File: config.mk
export PLATFORM = asap7
export DESIGN_NAME = ex_mem_stage
export DESIGN_NICKNAME = d
export VERILOG_FILES = /design/src/rtl/ex_mem_stage.sv
export SDC_FILE = /design/constraint.sdc
export NUM_CORES = 1
export LEC_CHECK = 0
export BUFFER_PORTS_ARGS = -buffer_cell BUFx2_ASAP7_75t_R
export CAP_MARGIN = 10
export CORE_AREA = 1.5 1.5 19.6 19.8
export CORNER = BC
export CTS_CLUSTER_DIAMETER = 10
export DETAILED_ROUTE_END_ITERATION = 10
export DIE_AREA = 0 0 21.1 21.3
export PLACE_DENSITY = 0.82
export RECOVER_POWER = 50
export REMOVE_ABC_BUFFERS = 1
export SLEW_MARGIN = 10
export SYNTH_ARGS = -nofsm -noshare
export SYNTH_HDL_FRONTEND = slang
export SYNTH_SLANG_ARGS = --single-unit
File: constraint.sdc
# times in ps, capacitances in fF
create_clock -name clock -period 256 [get_ports clock]
set_clock_uncertainty 15 [all_clocks]
set_input_delay 38.4 -clock clock [delete_from_list [all_inputs] [get_ports clock]]
set_output_delay 38.4 -clock clock [all_outputs]
set_load 1 [all_outputs]
File: src/rtl/ex_mem_stage.sv
// EX->MEM pipeline register with a 2-entry skid buffer and valid/ready on both sides.
// Optional stall counter output enabled by defining EX_MEM_STALL_CNT_EN.
module ex_mem_stage #(
    parameter int DATA_W = 32,
    parameter int RD_W   = 6,
    parameter int CTRL_W = 5
) (
    input  logic              clock,
    input  logic              reset_n,
    input  logic              flush,
    input  logic              in_valid,
    output logic              in_ready,
    input  logic [DATA_W-1:0] alu_in,
    input  logic [DATA_W-1:0] rt_in,
    input  logic [RD_W-1:0]   rd_in,
    input  logic [DATA_W-1:0] pc_add_in,
    input  logic [CTRL_W-1:0] ctrl_in,
    output logic              out_valid,
    input  logic              out_ready,
    output logic [DATA_W-1:0] alu_out,
    output logic [DATA_W-1:0] rt_out,
    output logic [DATA_W-1:0] pc_add_out,
    output logic [RD_W-1:0]   rd_out,
    output logic [CTRL_W-1:0] ctrl_out
`ifdef EX_MEM_STALL_CNT_EN
    ,
    output logic [15:0]       stall_cnt
`endif
);

    typedef struct packed {
        logic [DATA_W-1:0] alu;
        logic [DATA_W-1:0] rt;
        logic [RD_W-1:0]   rd;
        logic [DATA_W-1:0] pc_add;
        logic [CTRL_W-1:0] ctrl;
    } beat_t;

    typedef enum logic [1:0] {
        EMPTY = 2'd0,
        ONE   = 2'd1,
        FULL  = 2'd2
    } state_t;

    state_t state;
    state_t state_n;
    beat_t  main_q;
    beat_t  skid_q;
    beat_t  in_beat;
    logic   in_fire;
    logic   out_fire;
    logic   load_main;
    logic   main_from_skid;
    logic   load_skid;

    assign in_beat = '{
        alu:    alu_in,
        rt:     rt_in,
        rd:     rd_in,
        pc_add: pc_add_in,
        ctrl:   ctrl_in
    };

    assign out_valid = (state != EMPTY);
    assign in_fire   = in_valid & in_ready;
    assign out_fire  = out_valid & out_ready;

    always_comb begin
        state_n        = state;
        load_main      = 1'b0;
        main_from_skid = 1'b0;
        load_skid      = 1'b0;
        unique case (state)
            EMPTY: begin
                if (in_fire) begin
                    state_n   = ONE;
                    load_main = 1'b1;
                end
            end
            ONE: begin
                if (in_fire && !out_fire) begin
                    state_n   = FULL;
                    load_skid = 1'b1;
                end else if (!in_fire && out_fire) begin
                    state_n = EMPTY;
                end else if (in_fire && out_fire) begin
                    load_main = 1'b1;
                end
            end
            FULL: begin
                if (out_fire) begin
                    state_n        = ONE;
                    load_main      = 1'b1;
                    main_from_skid = 1'b1;
                end
            end
            default: state_n = EMPTY;
        endcase
        // Flush wins over any transfer on the same edge; stale data is harmless.
        if (flush) begin
            state_n   = EMPTY;
            load_main = 1'b0;
            load_skid = 1'b0;
        end
    end

    always_ff @(posedge clock or negedge reset_n) begin
        if (!reset_n) begin
            state    <= EMPTY;
            in_ready <= 1'b1;
        end else begin
            state    <= state_n;
            in_ready <= (state_n != FULL);
        end
    end

    always_ff @(posedge clock or negedge reset_n) begin
        if (!reset_n) begin
            main_q <= '0;
            skid_q <= '0;
        end else begin
            if (load_main) begin
                main_q <= main_from_skid ? skid_q : in_beat;
            end
            if (load_skid) begin
                skid_q <= in_beat;
            end
        end
    end

    assign alu_out    = main_q.alu;
    assign rt_out     = main_q.rt;
    assign rd_out     = main_q.rd;
    assign pc_add_out = main_q.pc_add;
    assign ctrl_out   = out_valid ? main_q.ctrl : '0;

`ifdef EX_MEM_STALL_CNT_EN
    // Counts source-side stall cycles; survives flush, only reset clears it.
    always_ff @(posedge clock or negedge reset_n) begin
        if (!reset_n) begin
            stall_cnt <= '0;
        end else if (in_valid && !in_ready && stall_cnt != 16'hFFFF) begin
            stall_cnt <= stall_cnt + 16'd1;
        end
    end
`endif

endmodule

==> flow_summary.toml, run 1 <==
[routing]
drt-total-wl_mm = 4.42
ant_nets = 0
drt-initial-drc-count = 587
wl_m2_mm = 1.38
dr_wl_m3_mm = 2.20
first_pass_iters = 4
wl_per_cell_um = 2.22
num_vias = 14300
top_layer = "M5"
route.detailed.drc = 0
viasPerCell = 7.16
route.m4.wl_um = 655

[power]
ir_worst_vdd_uv = 4350
power.leakage_nw = 106
p_per_area_mw_per_mm2 = 17200

[run]
cap_violations = 0

[setup_path]
worstPathArrival_ps = 289
crit_path_end_kind = "register"
r2r_slack_ps = 10
cp_max_fo = 46
cp-startpoint = "state[0]"
r2r_cells = 5
cp-start-kind = "register"
r2r_end = "alu_out[1]"
crit_path_end = "alu_out[1]"
critPathRequiredTime_ps = 298
r2r_start = "state[0]"
critical_path_class = "reg2reg"

[finish]
final_cell_mix = "BUFx2, INVx1, DFFASRHQNx1, TIEHIx1, OA21x2"
fillCellCount = 1512
drive_above_1_share_pct = 48.2
antenna_cells = 0
nNetsFinal = 1956
area.growth.synth_to_final_pct = 30.1
layout_commonest_cell = "BUFx2"
post-route-util_pct = 66.5

[placed_design]
io_buffers = 220
dpl.hpwl_mm = 2.59
gp_congestion = 0.562
pre_cts_ws_ps = 22.0

[synth]
ys_seq_elements = 217
yosysSeqAreaShare_pct = 49.4
yosysUniqueCellTypes = 26
yosys_warnings = 1
syn_inst = 1203
synth_top_area_share_pct = 49.4
yosys.area.top_type = "DFFASRHQNx1"
syn_area_per_cell_um2 = 0.139
synth.area.top_cells = "DFFASRHQNx1, AO221x1, BUFx2, OA21x2, AND4x1"
synth_area_um2 = 167

[timing]
fmax_mhz = 4060
period_share_pct = 96.2
worstMarginPinSlew_ps = 159
rsz0062_at_grt = "no"
min_period_ps = 246
slew_violations = 0
setup_viol = 0
max_slew_margin_pct = 50.4
hold_viol = 0
fin_ws_ps = 9.61

[global_routing]
track_usage_pct = 11.3
grt_max_degree = 108
grt_pass1_wl_mm = 6.80
grt_pass1_vias = 13200
grt_overflow = 0

[clock_network]
clk_pin_slew_ps = 13
clockBufferDepth = 3
cts_root_buf = "BUFx4"
cts.sinks = 217
cts_tree = "done"
clk_latency_ps = 72
h-tree-depth = 1
cts_buffers = 26

[die]
ios = 221
fp.dieW_um = 21.1
core.rowCount = 67
design.die.area_um2 = 449
initial_core_util_pct = 51.1
dieHeight_um = 21.3
coreArea_um2 = 326

[min_path]
hp-class = "in2reg"
holdPathStages = 5

[status]
outcome = "completed"
## cell families after synthesis
family | after synthesis | synth area share (%)
DFF | 217 | 49.4
and+or+nand+nor | 235 | 13.4
other | 1 | 0.0262
AOI/OAI and AO/OA | 325 | 22.0
buffers and inverters | 425 | 15.2
## power breakdown
part | switching [W] | internal, W | total [W] | leakage [nW]
Sequential | 0.0000985 | 0.00152 | 0.00162 | 25.4
Clock | 0.000447 | 0.000586 | 0.00103 | 5.09
Combinational | 0.000525 | 0.000542 | 0.00107 | 76.0
Total | 0.00107 | 0.00265 | 0.00372 | 106
## worst max-delay path, stage by stage, from the launching register on
cell and delay (ps):
DFFASRHQNx1 51, BUFx3 21, BUFx2 51, AND4x1 37, AO221x1 16, OA21x2 17
## area by class of cell
type	instances	area (um2)	share of cell area [%]
inverters	218	9.55	4.40
well taps	134	3.91	1.80
clock inverters	1	0.0729	0.0336
repair buffers	604	46.3	21.3
tie cells	217	9.49	4.38
flip-flops and latches	217	82.3	37.9
multi-input cells	560	59.3	27.3
clock buffers	42	6.07	2.80
## what timing repair did
item | CTS | global route
hold buffers | 314 | 19
setup buffers | 1 | 3
gates resized for setup | 8 | 0
gates cloned | 0 | 2
pin swaps | 0 | 0
setup endpoints to repair | 6 | 6
hold endpoints to repair | 262 | 19
## flip-flops by register name, indices dropped and copies added (netlist names)
| name | flops |
|---|---|
| state | 2 |
| rd_out | 6 |
| pc_add_out | 32 |
| alu_out | 32 |
| in_ready | 1 |
| skid_q | 107 |
| rt_out | 32 |
| main_q | 5 |
## stage by stage
step / total power (W) / hold slack [ps] / area [um2] / cells / TNS, ps
CTS: 0.00370 / 0.0395 / 215 / 1969 / 0
floorplan: 0.00228 / -2.39 / 160 / 1212 / -80696
finish: 0.00372 / 3.08 / 217 / 1993 / 0
detailed placement: 0.00259 / 32.7 / 186 / 1611 / 0
global route: 0.00383 / -0.0399 / 217 / 1993 / 0
global placement: 0.00258 / 32.6 / 186 / 1611 / 0
## worst min path at each step
stage                        endpoint  startpoint
after global placement     skid_q[98]  skid_q[98]
after floorplan              in_ready     reset_n
after CTS                  skid_q[69]   rt_in[26]
after global routing      alu_out[23]  alu_in[23]
after detailed placement   skid_q[11]  skid_q[11]
final                      alu_out[3]   alu_in[3]
## synth_stat cells (all sizes together)
library cell and count:
AND5 1, OAI21 1, OR2 2, AOI21 3, DFFASRHQN 217, AND2 106, AO221 105, OR5 2
AO21 108, OR3 2, OA21 108, NAND2 3, INV 218, BUF 207, AND3 2, TIEHI 1
AND4 107, NOR2 8, OR4 2
## routing by layer
metal	GRT usage, %	vias up
M1	-	5027
M2	25.7	7532
M3	23.6	1498
M4	2.88	207
M5	2.82	0
M6	0	0
M7	0	-
Power figures use the tool's default switching activity.
==> run 2: changes to the inputs <==
--- a/config.mk
+++ b/config.mk
@@ -5,14 +5,14 @@
 export SDC_FILE = /design/constraint.sdc
 export NUM_CORES = 1
 export LEC_CHECK = 0
-export BUFFER_PORTS_ARGS = -buffer_cell BUFx2_ASAP7_75t_R
-export CAP_MARGIN = 10
+export CAP_MARGIN = 20
 export CORE_AREA = 1.5 1.5 19.6 19.8
 export CORNER = BC
 export CTS_CLUSTER_DIAMETER = 10
 export DETAILED_ROUTE_END_ITERATION = 10
 export DIE_AREA = 0 0 21.1 21.3
-export PLACE_DENSITY = 0.82
+export DONT_BUFFER_PORTS = 1
+export PLACE_DENSITY = 0.76
 export RECOVER_POWER = 50
 export REMOVE_ABC_BUFFERS = 1
 export SLEW_MARGIN = 10
==> flow_summary.toml, run 2 (synthesis gave the netlist of run 1 again) <==
[finish]
nNetsFinal = 1988
area.growth.synth_to_final_pct = 31.8
regMostFlops = "skid_q"
antenna_cells = 0
drive_above_1_share_pct = 49.1
fillCellCount = 1342
final_cell_mix = "BUFx2, INVx1, DFFASRHQNx1, TIEHIx1, OA21x2"
largest_reg_flops = 107
layout_commonest_cell = "BUFx2"
post-route-util_pct = 67.3
fin_cells = 2025

[clock_network]
h-tree-depth = 1
clk_pin_slew_ps = 13
cts_buffers = 25
cts.sinks = 217
cts_tree = "done"
clk_latency_ps = 75
clockBufferDepth = 3
cts_root_buf = "BUFx4"

[power]
p_clk_share_pct = 27.6
ir_worst_vdd_uv = 4610
p_total_w = 0.00381
p_per_area_mw_per_mm2 = 17300
p_comb_share_pct = 29.6
p_int_w = 0.00271
swShare_pct = 28.8
p_seq_share_pct = 42.8
power.net_switching_w = 0.00109
power.leakage_nw = 110

[placed_design]
gp_congestion = 0.563
place_inst = 1364
io_buffers = 0
dpl.hpwl_mm = 2.25
pre_cts_ws_ps = 16.3

[die]
fp.dieW_um = 21.1
design.die.area_um2 = 449
coreArea_um2 = 326
initial_core_util_pct = 51.1
core.rowCount = 67
ios = 221
dieHeight_um = 21.3

[timing]
worstMarginPinSlew_ps = 372
fmax_mhz = 3800
setup_viol = 40
slew_violations = 34
period_share_pct = 103
fin_ws_ps = -7.33
min_period_ps = 263
hold_viol = 0
max_slew_margin_pct = -16.3
rsz0062_at_grt = "yes"

[setup_path]
crit_path_end = "skid_q[62]"
cp_max_fo = 38
critPathRequiredTime_ps = 299
r2r_start = "state[0]"
r2r_end = "skid_q[62]"
crit_path_end_kind = "register"
cp-start-kind = "register"
worstPathArrival_ps = 306
cp-startpoint = "state[0]"
critical_path_class = "reg2reg"
r2r_cells = 8
r2r_slack_ps = -7

[routing]
viasPerCell = 7.25
drt-initial-drc-count = 564
route.detailed.drc = 0
drt-total-wl_mm = 4.71
first_pass_iters = 5
ant_nets = 0
num_vias = 14700
wl_per_cell_um = 2.33

[global_routing]
grt_util_m2_pct = 23.1
grt_overflow = 0
grt_use_m4_pct = 3.90
grt_max_degree = 212
busiest_layer = "M2"
grt_pass1_vias = 11500
grt_pass1_wl_mm = 6.08
track_usage_pct = 10.2
use_m3_pct = 20.1

[status]
violations = "max-slew violations, negative setup slack"
outcome = "finished, violations left"

[min_path]
hp-class = "in2reg"
holdPathStages = 5
hp-start = "rt_in[13]"

[run]
cap_violations = 0
run 2: cell count changes in the layout (fill, tap and decap cells not counted), sizes merged:
| cell | before | now |
|---|---|---|
| BUF | 646 | 678 |
run 2: metal layers:
metal / routed length (um) / up-vias
M5: 235 / 2
M4: 805 / 278
M6: 3 / 0
M7: 0 / -
M1: - / 5091
M2: 1360 / 7545
M3: 2300 / 1760
run 2: what timing repair did:
item / 4_1_cts / 5_1_grt
setup buffers: 1 / 8
hold endpoints to repair: 434 / 255
hold buffers: 282 / 323
cloned: 0 / 3
setup endpoints to repair: 6 / 64
pin swaps: 0 / 7
run 2: critical path, cell delays in order (launching register included):
cell         delay [ps]
DFFASRHQNx1          46
BUFx3                20
INVx1                14
AND5x2               32
BUFx4                33
AND2x2               27
BUFx2                13
AO21x1               12
BUFx2                14
run 2: how the worst min path moves through the flow:
stage,to,slack [ps]
finish,rt_out[13],2
global route,alu_out[20],0.1
CTS,skid_q[71],-39
detailed placement,skid_q[87],15
global placement,skid_q[99],15
floorplan,in_ready,-2
run 2: power by group through the flow:
stage          combinational [W]  clock, W  sequential (W)
2_1_floorplan           0.000637         0         0.00164
3_5_place_dp            0.000723         0         0.00164
6_report                 0.00113   0.00105         0.00163
5_1_grt                  0.00118   0.00110         0.00164
3_3_place_gp            0.000713         0         0.00164
4_1_cts                 0.000945   0.00105         0.00162
run 2: area by class of cell:
cell class	instances	area (um2)	area share (%)
Tap cell	134	3.91	1.78
Sequential cell	217	82.3	37.5
Inverter	218	9.55	4.35
Clock inverter	1	0.0729	0.0332
Multi-Input combinational cell	560	59.3	27.0
Clock buffer	41	6.11	2.78
Timing Repair Buffer	637	49.0	22.3
Tie cell	217	9.49	4.32
run 2: per-stage QoR:
stage          hold slack [ps]  TNS, ps  cell area [um2]
2_1_floorplan            -2.39   -80696              160
3_3_place_gp              14.6        0              167
3_5_place_dp              14.5        0              167
4_1_cts                  -38.6        0              194
5_1_grt                  0.106     -190              220
6_report                  2.03     -178              220
==> run 3: changes to the inputs <==
--- a/config.mk
+++ b/config.mk
@@ -8,6 +8,7 @@
 export CAP_MARGIN = 20
 export CORE_AREA = 1.5 1.5 19.6 19.8
 export CORNER = BC
+export CTS_BUF_LIST = BUFx8_ASAP7_75t_R
 export CTS_CLUSTER_DIAMETER = 10
 export DETAILED_ROUTE_END_ITERATION = 10
 export DIE_AREA = 0 0 21.1 21.3
@@ -15,6 +16,7 @@
 export PLACE_DENSITY = 0.76
 export RECOVER_POWER = 50
 export REMOVE_ABC_BUFFERS = 1
+export SETUP_SLACK_MARGIN = 15.0
 export SLEW_MARGIN = 10
 export SYNTH_ARGS = -nofsm -noshare
 export SYNTH_HDL_FRONTEND = slang
==> flow_summary.toml, run 3 (synthesis gave the netlist of run 1 again) <==
[status]
outcome = "finished, violations left"
violations = "negative hold slack, max-capacitance violations, max-slew violations, negative setup slack"

[power]
power.leakage_nw = 102
p_per_area_mw_per_mm2 = 17000
p_int_w = 0.00248
p_comb_share_pct = 26.5
swShare_pct = 29.3
p_clk_share_pct = 27.3
p_seq_share_pct = 46.2
ir_worst_vdd_uv = 4590
power.net_switching_w = 0.00103

[finish]
largest_reg_flops = 107
nNetsFinal = 1801
antenna_cells = 0
final_cell_mix = "BUFx2, INVx1, DFFASRHQNx1, TIEHIx1, OA21x2"
drive_above_1_share_pct = 43.1
area.growth.synth_to_final_pct = 23.7
post-route-util_pct = 63.2
regMostFlops = "skid_q"
layout_commonest_cell = "BUFx2"

[routing]
drt-total-wl_mm = 4.27
wl_per_cell_um = 2.32
num_vias = 13500
route.m4.wl_um = 736
route.detailed.drc = 0
first_pass_iters = 5
viasPerCell = 7.35
wl_m2_mm = 1.30
drt-initial-drc-count = 543
dr_wl_m3_mm = 2.06
ant_nets = 0
top_layer = "M5"

[setup_path]
cp_max_fo = 61
path_cells = "INVx2 -> BUFx6f -> AND4x1 -> AO221x1 -> BUFx2 -> OA21x2"
r2r_slack_ps = -5
critPathRequiredTime_ps = 291
cp_num_buf_inv = 3
cpLargestDelayFamily = "flip-flops"
worstPathArrival_ps = 296
crit_path_end_kind = "register"
max_stage_delay_ps = 58
cp_slowest_cell = "DFFASRHQNx1"
critical_path_class = "reg2reg"
cp-start-kind = "register"

[timing]
rsz0062_at_grt = "yes"
slew_violations = 33
whs_ps = -0.310
hold_viol = 1
setup_viol = 7
min_period_ps = 261
period_share_pct = 102
worstMarginPinSlew_ps = 331
fin_ws_ps = -5.45
fmax_mhz = 3820
max_slew_margin_pct = -3.40

[die]
core.rowCount = 67
ios = 221
coreArea_um2 = 326
design.die.area_um2 = 449
initial_core_util_pct = 51.1
dieHeight_um = 21.3
fp.dieW_um = 21.1

[clock_network]
h-tree-depth = 1
clockBufferDepth = 3
clk_pin_slew_ps = 12
cts_root_buf = "BUFx8"
cts.sinks = 217
cts_buffers = 25
cts_tree = "done"
clk_latency_ps = 65

[global_routing]
grt_max_degree = 218
grt_pass1_vias = 11500
grt_overflow = 0
track_usage_pct = 10.2
grt_pass1_wl_mm = 6.14

[placed_design]
io_buffers = 0
dpl.hpwl_mm = 2.25
gp_congestion = 0.563
pre_cts_ws_ps = 16.3

[run]
cap_violations = 1

[min_path]
hp-class = "in2reg"
[run 3: cell types whose count changed in the layout (fill, tap and decap cells not counted), moves of 3 or more]
cell | before | now
BUFx12 | 3 | 0
NOR2x1 | 7 | 4
NOR2x2 | 1 | 4
INVx2 | 1 | 5
BUFx3 | 14 | 19
INVx1 | 217 | 226
BUFx8 | 26 | 30
BUFx4 | 4 | 0
BUFx2 | 616 | 413
[run 3: path summary, 6_finish.rpt]
check | from | endpoint | depth (start not counted)
worst max-delay path | state[1] | rt_out[27] | 6
worst min-delay path | rt_in[15] | rt_out[15] | 4
worst max register to register | state[1] | rt_out[27] | 6
worst min register to register | skid_q[30] | skid_q[30] | 2
max in group asynchronous | reset_n | skid_q[75] | 6
min in group asynchronous | reset_n | skid_q[29] | 5
[run 3: cell type report]
| type | instances | area [um2] |
|---|---|---|
| clock buffer | 28 | 4.90 |
| inverter | 218 | 9.56 |
| tie | 217 | 9.49 |
| tap | 134 | 3.91 |
| sequential | 217 | 82.3 |
| fill | 1427 | 120 |
| multi-input combinational | 560 | 59.4 |
| clock inverter | 14 | 0.685 |
| timing repair buffer | 450 | 36.0 |
[run 3: worst register-to-register path: stages (launching register included)]
cell         delay (ps)
DFFASRHQNx1          58
INVx2                17
BUFx6f               22
AND4x1               94
AO221x1              16
BUFx2                13
OA21x2               15
[run 3: power groups by stage]
| stage | combinational (W) | sequential, W | clock, W |
|---|---|---|---|
| 2_1_floorplan | 0.000637 | 0.00164 | 0 |
| 3_3_place_gp | 0.000713 | 0.00164 | 0 |
| 3_5_place_dp | 0.000723 | 0.00164 | 0 |
| 4_1_cts | 0.000851 | 0.00162 | 0.000961 |
| 5_1_grt | 0.000977 | 0.00164 | 0.00100 |
| 6_report | 0.000932 | 0.00162 | 0.000959 |
[run 3: per-layer routing]
metal	GRT usage, %	vias up
M1	-	4717
M2	22.9	7075
M3	20.6	1512
M4	4.01	200
M5	2.58	0
M6	0	0
M7	0	-
[run 3: timing repair]
action / 4_1_cts / 5_1_grt
setup buffers: 1 / 12
hold endpoints to repair: 434 / 182
pin swaps: 0 / 17
setup endpoints to repair: 7 / 118
hold buffers: 283 / 129
cloned: 0 / 5
[run 3: metrics by stage]
step                      hold slack, ps  cells  total power, W  TNS, ps  area, um2
after global placement              14.6   1364         0.00235        0        167
after detailed placement            14.5   1364         0.00236        0        167
after CTS                          -26.1   1690         0.00343        0        194
after global routing              -0.779   1838         0.00362        0        206
after floorplan                    -2.39   1212         0.00228   -80696        160
final                             -0.310   1838         0.00351    -11.5        206
